==> config.mk <==
export PLATFORM = ihp-sg13g2
export DESIGN_NAME = emergency_monitor
export DESIGN_NICKNAME = d
export VERILOG_FILES = /design/src/rtl/emergency_monitor.sv
export SDC_FILE = /design/constraint.sdc
export NUM_CORES = 1
export LEC_CHECK = 0
export BUFFER_PORTS_ARGS = -buffer_cell sg13g2_buf_2
export CAP_MARGIN = 20
export CORE_UTILIZATION = 51
export CTS_CLUSTER_DIAMETER = 30
export DETAILED_ROUTE_END_ITERATION = 10
export PLACE_DENSITY = 0.79
export SYNTH_ARGS = -nofsm -noshare
export SYNTH_HDL_FRONTEND = slang
export SYNTH_SLANG_ARGS = --single-unit
==> constraint.sdc <==
create_clock -name clk_i -period 1.9 [get_ports clk_i]
set_clock_uncertainty 0.05 [all_clocks]
set_input_delay 0.38 -clock clk_i [delete_from_list [all_inputs] [get_ports clk_i]]
set_output_delay 0.38 -clock clk_i [all_outputs]
set_load 0.01 [all_outputs]
==> src/rtl/emergency_monitor.sv <==
// ---------------------------------------------------------------------------
// emergency_monitor
//
// Clocked home emergency monitor. Two independent FSMs watch for a water
// leak (water flowing at the meter while every tap is closed) and a gas
// hazard (gas flowing with no consumer running, or gas detected in the air).
// The meter-derived conditions must persist for PERSIST_CYCLES consecutive
// cycles before they latch. The detector condition latches on the next edge.
// Latched outputs hold until ack_i arrives while the cause has gone away.
//
// Optional feature macro: EMERGENCY_EVENT_COUNT_EN
//   defined   -> 8-bit saturating counts of WARN / ALERT entries
//   undefined -> counters not built, count outputs tied to zero
//
// Ports:
//   clk_i                      clock, rising edge
//   rst_i                      synchronous active-high reset
//   emergency_control_valid_i  monitoring enable; low forces all raw conditions false
//   water_meter_status_i       water flowing at the meter
//   home_tap_status_i          [NUM_TAPS]   1 = tap open
//   gas_meter_i                gas flowing at the meter
//   gas_detector_i             gas detected in the air
//   stove_status_i             [NUM_STOVES] 1 = burner on
//   ac_system_status_i         [NUM_AC]     1 = gas-fired AC running
//   ack_i                      user acknowledge pulse
//   warning_o                  latched water-leak warning
//   alert_o                    latched gas alert
//   warn_count_o               [8] WARN entries, saturating
//   alert_count_o              [8] ALERT entries, saturating
// ---------------------------------------------------------------------------
module emergency_monitor #(
  parameter int NUM_TAPS       = 8,
  parameter int NUM_STOVES     = 2,
  parameter int NUM_AC         = 1,
  parameter int PERSIST_CYCLES = 16
) (
  input  logic                  clk_i,
  input  logic                  rst_i,
  input  logic                  emergency_control_valid_i,
  input  logic                  water_meter_status_i,
  input  logic [NUM_TAPS-1:0]   home_tap_status_i,
  input  logic                  gas_meter_i,
  input  logic                  gas_detector_i,
  input  logic [NUM_STOVES-1:0] stove_status_i,
  input  logic [NUM_AC-1:0]     ac_system_status_i,
  input  logic                  ack_i,
  output logic                  warning_o,
  output logic                  alert_o,
  output logic [7:0]            warn_count_o,
  output logic [7:0]            alert_count_o
);

  typedef enum logic [1:0] {
    W_IDLE   = 2'd0,
    W_ARMING = 2'd1,
    W_WARN   = 2'd2
  } w_state_e;

  typedef enum logic [1:0] {
    G_IDLE   = 2'd0,
    G_ARMING = 2'd1,
    G_ALERT  = 2'd2
  } g_state_e;

  // Count value on which the final qualifying edge lands; with a single
  // persistence cycle IDLE jumps straight to the latched state instead.
  localparam logic [7:0] PERSIST_LAST = 8'(PERSIST_CYCLES - 1);
  localparam bit         PERSIST_ONE  = (PERSIST_CYCLES == 1);

  logic raw_w, raw_gm, raw_gd;

  w_state_e   w_state_q, w_state_d;
  g_state_e   g_state_q, g_state_d;
  logic [7:0] wcnt_q, wcnt_d;
  logic [7:0] gcnt_q, gcnt_d;

  // Raw conditions
  always_comb begin
    raw_w  = emergency_control_valid_i & water_meter_status_i & ~(|home_tap_status_i);
    raw_gm = emergency_control_valid_i & gas_meter_i
             & ~((|stove_status_i) | (|ac_system_status_i));
    raw_gd = emergency_control_valid_i & gas_detector_i;
  end

  // Water FSM next state
  always_comb begin
    w_state_d = w_state_q;
    wcnt_d    = wcnt_q;
    case (w_state_q)
      W_IDLE: begin
        if (raw_w && PERSIST_ONE) begin
          w_state_d = W_WARN;
        end else if (raw_w) begin
          w_state_d = W_ARMING;
          wcnt_d    = 8'd1;
        end
      end
      W_ARMING: begin
        if (!raw_w) begin
          w_state_d = W_IDLE;
          wcnt_d    = 8'd0;
        end else if (wcnt_q == PERSIST_LAST) begin
          w_state_d = W_WARN;
        end else begin
          wcnt_d = wcnt_q + 8'd1;
        end
      end
      W_WARN: begin
        // An acknowledge while the leak is still present is ignored.
        if (ack_i && !raw_w) begin
          w_state_d = W_IDLE;
          wcnt_d    = 8'd0;
        end
      end
      default: begin
        w_state_d = W_IDLE;
        wcnt_d    = 8'd0;
      end
    endcase
  end

  // Gas FSM next state; the detector bypasses persistence entirely
  always_comb begin
    g_state_d = g_state_q;
    gcnt_d    = gcnt_q;
    case (g_state_q)
      G_IDLE: begin
        if (raw_gd || (raw_gm && PERSIST_ONE)) begin
          g_state_d = G_ALERT;
        end else if (raw_gm) begin
          g_state_d = G_ARMING;
          gcnt_d    = 8'd1;
        end
      end
      G_ARMING: begin
        if (raw_gd) begin
          g_state_d = G_ALERT;
        end else if (!raw_gm) begin
          g_state_d = G_IDLE;
          gcnt_d    = 8'd0;
        end else if (gcnt_q == PERSIST_LAST) begin
          g_state_d = G_ALERT;
        end else begin
          gcnt_d = gcnt_q + 8'd1;
        end
      end
      G_ALERT: begin
        if (ack_i && !raw_gm && !raw_gd) begin
          g_state_d = G_IDLE;
          gcnt_d    = 8'd0;
        end
      end
      default: begin
        g_state_d = G_IDLE;
        gcnt_d    = 8'd0;
      end
    endcase
  end

  always_ff @(posedge clk_i) begin
    if (rst_i) begin
      w_state_q <= W_IDLE;
      g_state_q <= G_IDLE;
      wcnt_q    <= 8'd0;
      gcnt_q    <= 8'd0;
    end else begin
      w_state_q <= w_state_d;
      g_state_q <= g_state_d;
      wcnt_q    <= wcnt_d;
      gcnt_q    <= gcnt_d;
    end
  end

  // Outputs decode directly from the state registers, so they are glitch-free.
  assign warning_o = (w_state_q == W_WARN);
  assign alert_o   = (g_state_q == G_ALERT);

`ifdef EMERGENCY_EVENT_COUNT_EN
  function automatic logic [7:0] sat_inc(input logic [7:0] v);
    return (v == 8'hFF) ? v : v + 8'd1;
  endfunction

  logic [7:0] warn_cnt_q, warn_cnt_d;
  logic [7:0] alert_cnt_q, alert_cnt_d;

  // Count entries into the latched state, not cycles spent there.
  always_comb begin
    warn_cnt_d  = warn_cnt_q;
    alert_cnt_d = alert_cnt_q;
    if ((w_state_q != W_WARN) && (w_state_d == W_WARN)) begin
      warn_cnt_d = sat_inc(warn_cnt_q);
    end
    if ((g_state_q != G_ALERT) && (g_state_d == G_ALERT)) begin
      alert_cnt_d = sat_inc(alert_cnt_q);
    end
  end

  always_ff @(posedge clk_i) begin
    if (rst_i) begin
      warn_cnt_q  <= 8'd0;
      alert_cnt_q <= 8'd0;
    end else begin
      warn_cnt_q  <= warn_cnt_d;
      alert_cnt_q <= alert_cnt_d;
    end
  end

  assign warn_count_o  = warn_cnt_q;
  assign alert_count_o = alert_cnt_q;
`else
  assign warn_count_o  = 8'd0;
  assign alert_count_o = 8'd0;
`endif

endmodule

==> results.json, run 1 <==
{
  "die_width_um": 105,
  "groute.usage.overall_pct": 6.23,
  "ant_nets": 0,
  "hold_class": "reg2reg",
  "metal2_usage_pct": 14.9,
  "fp.dieH_um": 105,
  "clockBufferDepth": 2,
  "vdd_ir_drop_max_uv": 1920,
  "path_cells": "buf_2 -> nor4_2 -> nand4_1 -> buf_1 -> a221oi_1 -> buf_1 -> nor3_1 -> mux2_1",
  "vias_per_cell": 6.00,
  "drc": 0,
  "clk_latency_ps": 190,
  "fill_cells": 276,
  "diodes": 0,
  "cts_tree": "done",
  "use_metal3_pct": 10.5,
  "wirelength_um": 4760,
  "cap_violations": 0,
  "pwr_density_cell_nw_per_um2": 279,
  "antenna_found_initial": 0,
  "grt-ovfl-total": 0,
  "initial_core_util_pct": 53.1,
  "ys_warn_count": 1,
  "finalSetupViolations": 0,
  "drt-wirelength-per-cell_um": 20.2,
  "hpwl_um": 3780,
  "maxSlewViolCount": 0,
  "required_ps": 1920,
  "synth-seq-cells": 20,
  "startpoint_type": "input pin",
  "ys_seq_area_share_pct": 38.7,
  "synth_ff_type": "dfrbpq_1",
  "period_minus_slack_ps": 1500,
  "coreArea_um2": 4770,
  "drt_iter0_drc": 49,
  "slowest_delay_ps": 190,
  "grt_max_degree": 9,
  "syn2layout_area_growth_pct": 15.9,
  "clk_pin_slew_ps": 40,
  "fin_tns_setup_ps": 0,
  "grtUsagemetal4_pct": 0,
  "post-route-period-util_pct": 78.7,
  "postCtsSetupBuffers": 0,
  "rsz0062_at_grt": "no",
  "drive_above_1_share_pct": 10.6,
  "place.gp.congestion": 0.501,
  "yosysMostFrequentCell": "dfrbpq_1",
  "crit_type": "in2reg",
  "hold-path-cell-count": 2,
  "yosys-top-cells-count": "dfrbpq_1, buf_1, a21oi_1",
  "fin_util_pct": 61.6,
  "synth_top_area_share_pct": 38.7,
  "status": "finished, final reports clean",
  "p_leak_nw": 120,
  "vias": 1409,
  "port_buffers": 19,
  "rr_worst_depth": 5,
  "dieArea_um2": 11100,
  "cts_resized": 0,
  "grt_pass1_wl_um": 7720,
  "min_from": "wcnt_q[3]",
  "taps": 0,
  "arrival_ps": 1520,
  "reg2reg_to": "gcnt_q[3]",
  "dr.pass1.iters": 4,
  "place_inst": 230,
  "crit_top_cell": "buf_1",
  "crit_path_end_kind": "flop",
  "holdWs_ps": 271,
  "synth_area_leaders": "dfrbpq_1, a21oi_1, buf_1",
  "worst-path-max-fanout": 6,
  "min_to": "wcnt_q[3]",
  "fanout_violations": 0,
  "worstMarginPinSlew_ps": 323,
  "busiest_layer": "Metal2",
  "instances_no_fill": 235,
  "slowest_stage": "a221oi_1",
  "synth_cells": 189,
  "synth.distinct_cells": 26,
  "grt_pass1_vias": 1388,
  "avgSynthCellArea_um2": 13.4,
  "ctsHoldBuffers": 0,
  "cts_sinks": 20,
  "yosys.area.top_type": "dfrbpq_1",
  "r2r_setup_slack_ps": 450,
  "r2r_start": "gcnt_q[4]",
  "root_buffer": "buf_4",
  "row_count": 18,
  "synthesis.area_um2": 2530,
  "hold_violations": 0,
  "numCtsBuffers": 5,
  "htree_levels": 2,
  "fin_nets": 255,
  "fmax_mhz": 669,
  "ios": 36,
  "max_slew_margin_pct": 87.1,
  "p_total_uw": 818
}
[sequential cells by signal, summed over array words and instances, names as in the netlist]
| signal | cells |
|---|---|
| gcnt_q | 8 |
| wcnt_q | 8 |
| w_state_q | 2 |
| g_state_q | 2 |
[final cells by class]
| type | count | area [um2] | area share [%] |
|---|---|---|---|
| flip-flops and latches | 20 | 980 | 33.4 |
| clock buffers | 5 | 72.6 | 2.47 |
| multi-input cells | 134 | 1320 | 45.0 |
| repair buffers | 27 | 230 | 7.85 |
| tie cells | 36 | 261 | 8.90 |
| inverters | 13 | 70.8 | 2.41 |
[stage by stage]
stage               setup slack (ps)  area [um2]
finish                           404        2940
global route                     324        2940
CTS                              425        2940
detailed placement               236        2860
global placement                 292        2860
floorplan                        369        2780
[logic make-up after synthesis]
group	share of synthesized area, %
simple gates	31.7
other cells	0.573
buf+inv	8.60
flops	38.7
compound gates	19.0
mux	1.43
[power by group]
group / total [mW] / internal (mW) / switching [mW]
combinational: 0.0550 / 0.0203 / 0.0347
clock: 0.189 / 0.0967 / 0.0926
sequential: 0.573 / 0.571 / 0.00202
[worst max-delay path by stage]
| stage | to | startpoint | cells after the start |
|---|---|---|---|
| 2_1_floorplan | wcnt_q[3] | home_tap_status_i[6] | 5 |
| 6_report | wcnt_q[2] | home_tap_status_i[6] | 8 |
| 3_3_place_gp | wcnt_q[2] | home_tap_status_i[6] | 8 |
| 5_1_grt | gcnt_q[7] | gcnt_q[4] | 5 |
| 3_5_place_dp | wcnt_q[2] | home_tap_status_i[7] | 8 |
| 4_1_cts | gcnt_q[3] | gcnt_q[4] | 5 |
[cell usage in the layout (no fill, tap or decap), drive strengths merged, types with 4 or more instances in the layout]
cell type and count:
a22oi 6, dfrbpq 20, and2 6, nor3 14, nand2b 7, nand2 9
nand3 8, nor2b 5, nor4 6, o21ai 11, a221oi 8, a21oi 18
tielo 16, inv 13, tiehi 20, nor2 16, buf 32, nand4 4
[worst max-delay path, delay by kind of cell]
family | cells | cell delay, ps
multiplexers | 1 | 130
AO/OA/AOI/OAI | 1 | 190
AND/OR/NAND/NOR | 3 | 430
buffers and inverters | 3 | 380
[per-layer routing]
metal	part of all wire (%)	wire (um)
Metal5	0.19	9
Metal4	3.8	180
Metal3	49	2310
Metal2	47	2260
(Power assumes the default switching activity.)
==> run 2: changes to the inputs <==
==> constraint.sdc (replaced) <==
create_clock -name clk_i -period 1.5 [get_ports clk_i]
set_clock_uncertainty 0.05 [all_clocks]
set_input_delay 0.3 -clock clk_i [delete_from_list [all_inputs] [get_ports clk_i]]
set_output_delay 0.3 -clock clk_i [all_outputs]
set_load 0.01 [all_outputs]
==> run 2 against run 1 <==
  * Clock-buffer cell count stayed put
  * Worst hold slack worse by 29 ps
  * Global-route usage stayed put
  * Die area stayed put
  * First-iteration DRC count is 57% higher
  * Power is 26% higher
  * Critical path depth is 3 lower
  * Wire length hardly changed
  * Flip-flop and latch count stayed put
  * Core utilization is 1.3 points higher
  * Final area is 2.2% higher
  * Critical path type is now reg2reg
  * Largest cell class unchanged
  * Highest routed layer is now Metal4
==> results.json, run 2 (same netlist as run 1, synthesis figures left out) <==
{
  "status": "finished, final reports clean",
  "clockBufferDepth": 2,
  "ant_nets": 0,
  "hpwl_um": 3830,
  "critPathBufInv": 0,
  "fmax_mhz": 732,
  "place.gp.congestion": 0.501,
  "period_minus_slack_ps": 1370,
  "worst-path-max-fanout": 6,
  "wirelength_um": 4750,
  "htree_levels": 2,
  "p_total_mw": 1.03,
  "internal_power_uw": 873,
  "layout_common_cells": "buf_2, dfrbpq_1, tiehi",
  "busiest_layer": "Metal2",
  "dieArea_um2": 11100,
  "ctsHoldBuffers": 0,
  "antenna_found_initial": 0,
  "slowest_stage": "and4_1",
  "die_width_um": 105,
  "groute.usage.overall_pct": 6.23,
  "crit_top_cell": "a221oi_1",
  "switchingPower_uw": 161,
  "clk_pin_slew_ps": 40,
  "cap_violations": 0,
  "root_buffer": "buf_4",
  "p_comb_share_pct": 6.9,
  "drt-wirelength-per-cell_um": 19.7,
  "path_cells": "and4_1 -> a221oi_1 -> nor3_1 -> nand2_1 -> a221oi_1",
  "min_from": "rst_i",
  "crit_type": "reg2reg",
  "grt_pass1_vias": 1360,
  "rsz0062_at_grt": "no",
  "drc": 0,
  "worstMarginPinSlew_ps": 314,
  "wl_metal3_um": 2300,
  "cts_sinks": 20,
  "holdWs_ps": 242,
  "hold-path-cell-count": 2,
  "grt_pass1_wl_um": 7750,
  "cts_resized": 0,
  "preCtsSetupSlack_ps": -28.5,
  "syn2layout_area_growth_pct": 18.4,
  "p_seq_share_pct": 70.2,
  "vias": 1371,
  "min_to": "g_state_q[1]",
  "final_area_um2": 3000,
  "numCtsBuffers": 5,
  "critPathTopFamily": "simple AND/OR/NAND/NOR gates",
  "taps": 0,
  "reg2reg_to": "gcnt_q[3]",
  "hold_class": "in2reg",
  "setup_slack_ps": 134,
  "finalSetupViolations": 0,
  "drive_above_1_share_pct": 11.6,
  "fanout_violations": 0,
  "coreArea_um2": 4770,
  "grtUsagemetal4_pct": 0,
  "slowest_delay_ps": 250,
  "metal2_usage_pct": 15.4,
  "vias_per_cell": 5.69,
  "final_common_cell": "buf_2",
  "place_area_um2": 2920,
  "fp.dieH_um": 105,
  "maxSlewViolCount": 0,
  "switching_share_pct": 15.6,
  "row_count": 18,
  "diodes": 0,
  "arrival_ps": 1350,
  "startpoint_type": "flop",
  "grt_max_degree": 9,
  "port_buffers": 19,
  "initial_core_util_pct": 53.1,
  "vdd_ir_drop_max_uv": 5850,
  "rr_worst_depth": 5,
  "crit_path_end_kind": "flop",
  "reg.largest.list": "gcnt_q: 8 flops, wcnt_q: 8 flops",
  "r2r_setup_slack_ps": 130,
  "p_leak_nw": 117,
  "max_slew_margin_pct": 87.5,
  "fin_nets": 261,
  "drt_iter0_drc": 77,
  "clk_latency_ps": 190,
  "hold_violations": 0,
  "clkPwrFrac_pct": 22.9,
  "ios": 36,
  "grt-ovfl-total": 0,
  "metal2_length_um": 2310,
  "wl_metal4_um": 142,
  "post-route-period-util_pct": 91.1,
  "required_ps": 1480,
  "pwr_density_cell_nw_per_um2": 345,
  "r2r_start": "gcnt_q[1]",
  "use_metal3_pct": 10.2,
  "cts_tree": "done",
  "dr.pass1.iters": 4
}
==> run 2: metal layers <==
metal   up-vias  share of wire [%]
Metal4        0                3.0
Metal2      595                 49
Metal1      749                  -
Metal3       27                 48
Metal5        -                  0
==> run 2: repair_timing <==
item,4_1_cts,5_1_grt
hold endpoints to repair,0,0
setup buffers,0,1
setup endpoints to repair,0,1
==> run 2: how the worst max path moves through the flow <==
stage,from,to,slack [ps],cells past startpoint
after floorplan,home_tap_status_i[6],wcnt_q[3],50,5
after global placement,home_tap_status_i[6],wcnt_q[6],60,8
after detailed placement,home_tap_status_i[6],wcnt_q[6],-30,8
after CTS,gcnt_q[1],gcnt_q[3],140,5
after global routing,gcnt_q[1],gcnt_q[3],30,5
final,gcnt_q[1],gcnt_q[3],130,5
==> run 2: power groups by stage <==
stage	clock network, mW	logic [mW]	registers, mW
CTS	0.247	0.0686	0.725
detailed placement	0	0.0685	0.734
finish	0.237	0.0716	0.726
floorplan	0	0.0478	0.734
global placement	0	0.0675	0.734
global route	0.270	0.0804	0.725
==> run 2: metrics by stage <==
| stage | utilization, % | cells | TNS (ps) |
|---|---|---|---|
| 5_1_grt | 62.9 | 241 | 0 |
| 4_1_cts | 62.7 | 240 | 0 |
| 3_3_place_gp | 61.2 | 235 | 0 |
| 6_report | 62.9 | 241 | 0 |
| 2_1_floorplan | - | 223 | 0 |
| 3_5_place_dp | 61.2 | 235 | -28.5 |
==> run 2: area by class of cell <==
type	count	area, um2
inverter	13	70.8
timing repair buffer	33	294
fill	281	1770
tie	36	261
multi-input combinational	134	1320
sequential	20	980
clock buffer	5	72.6
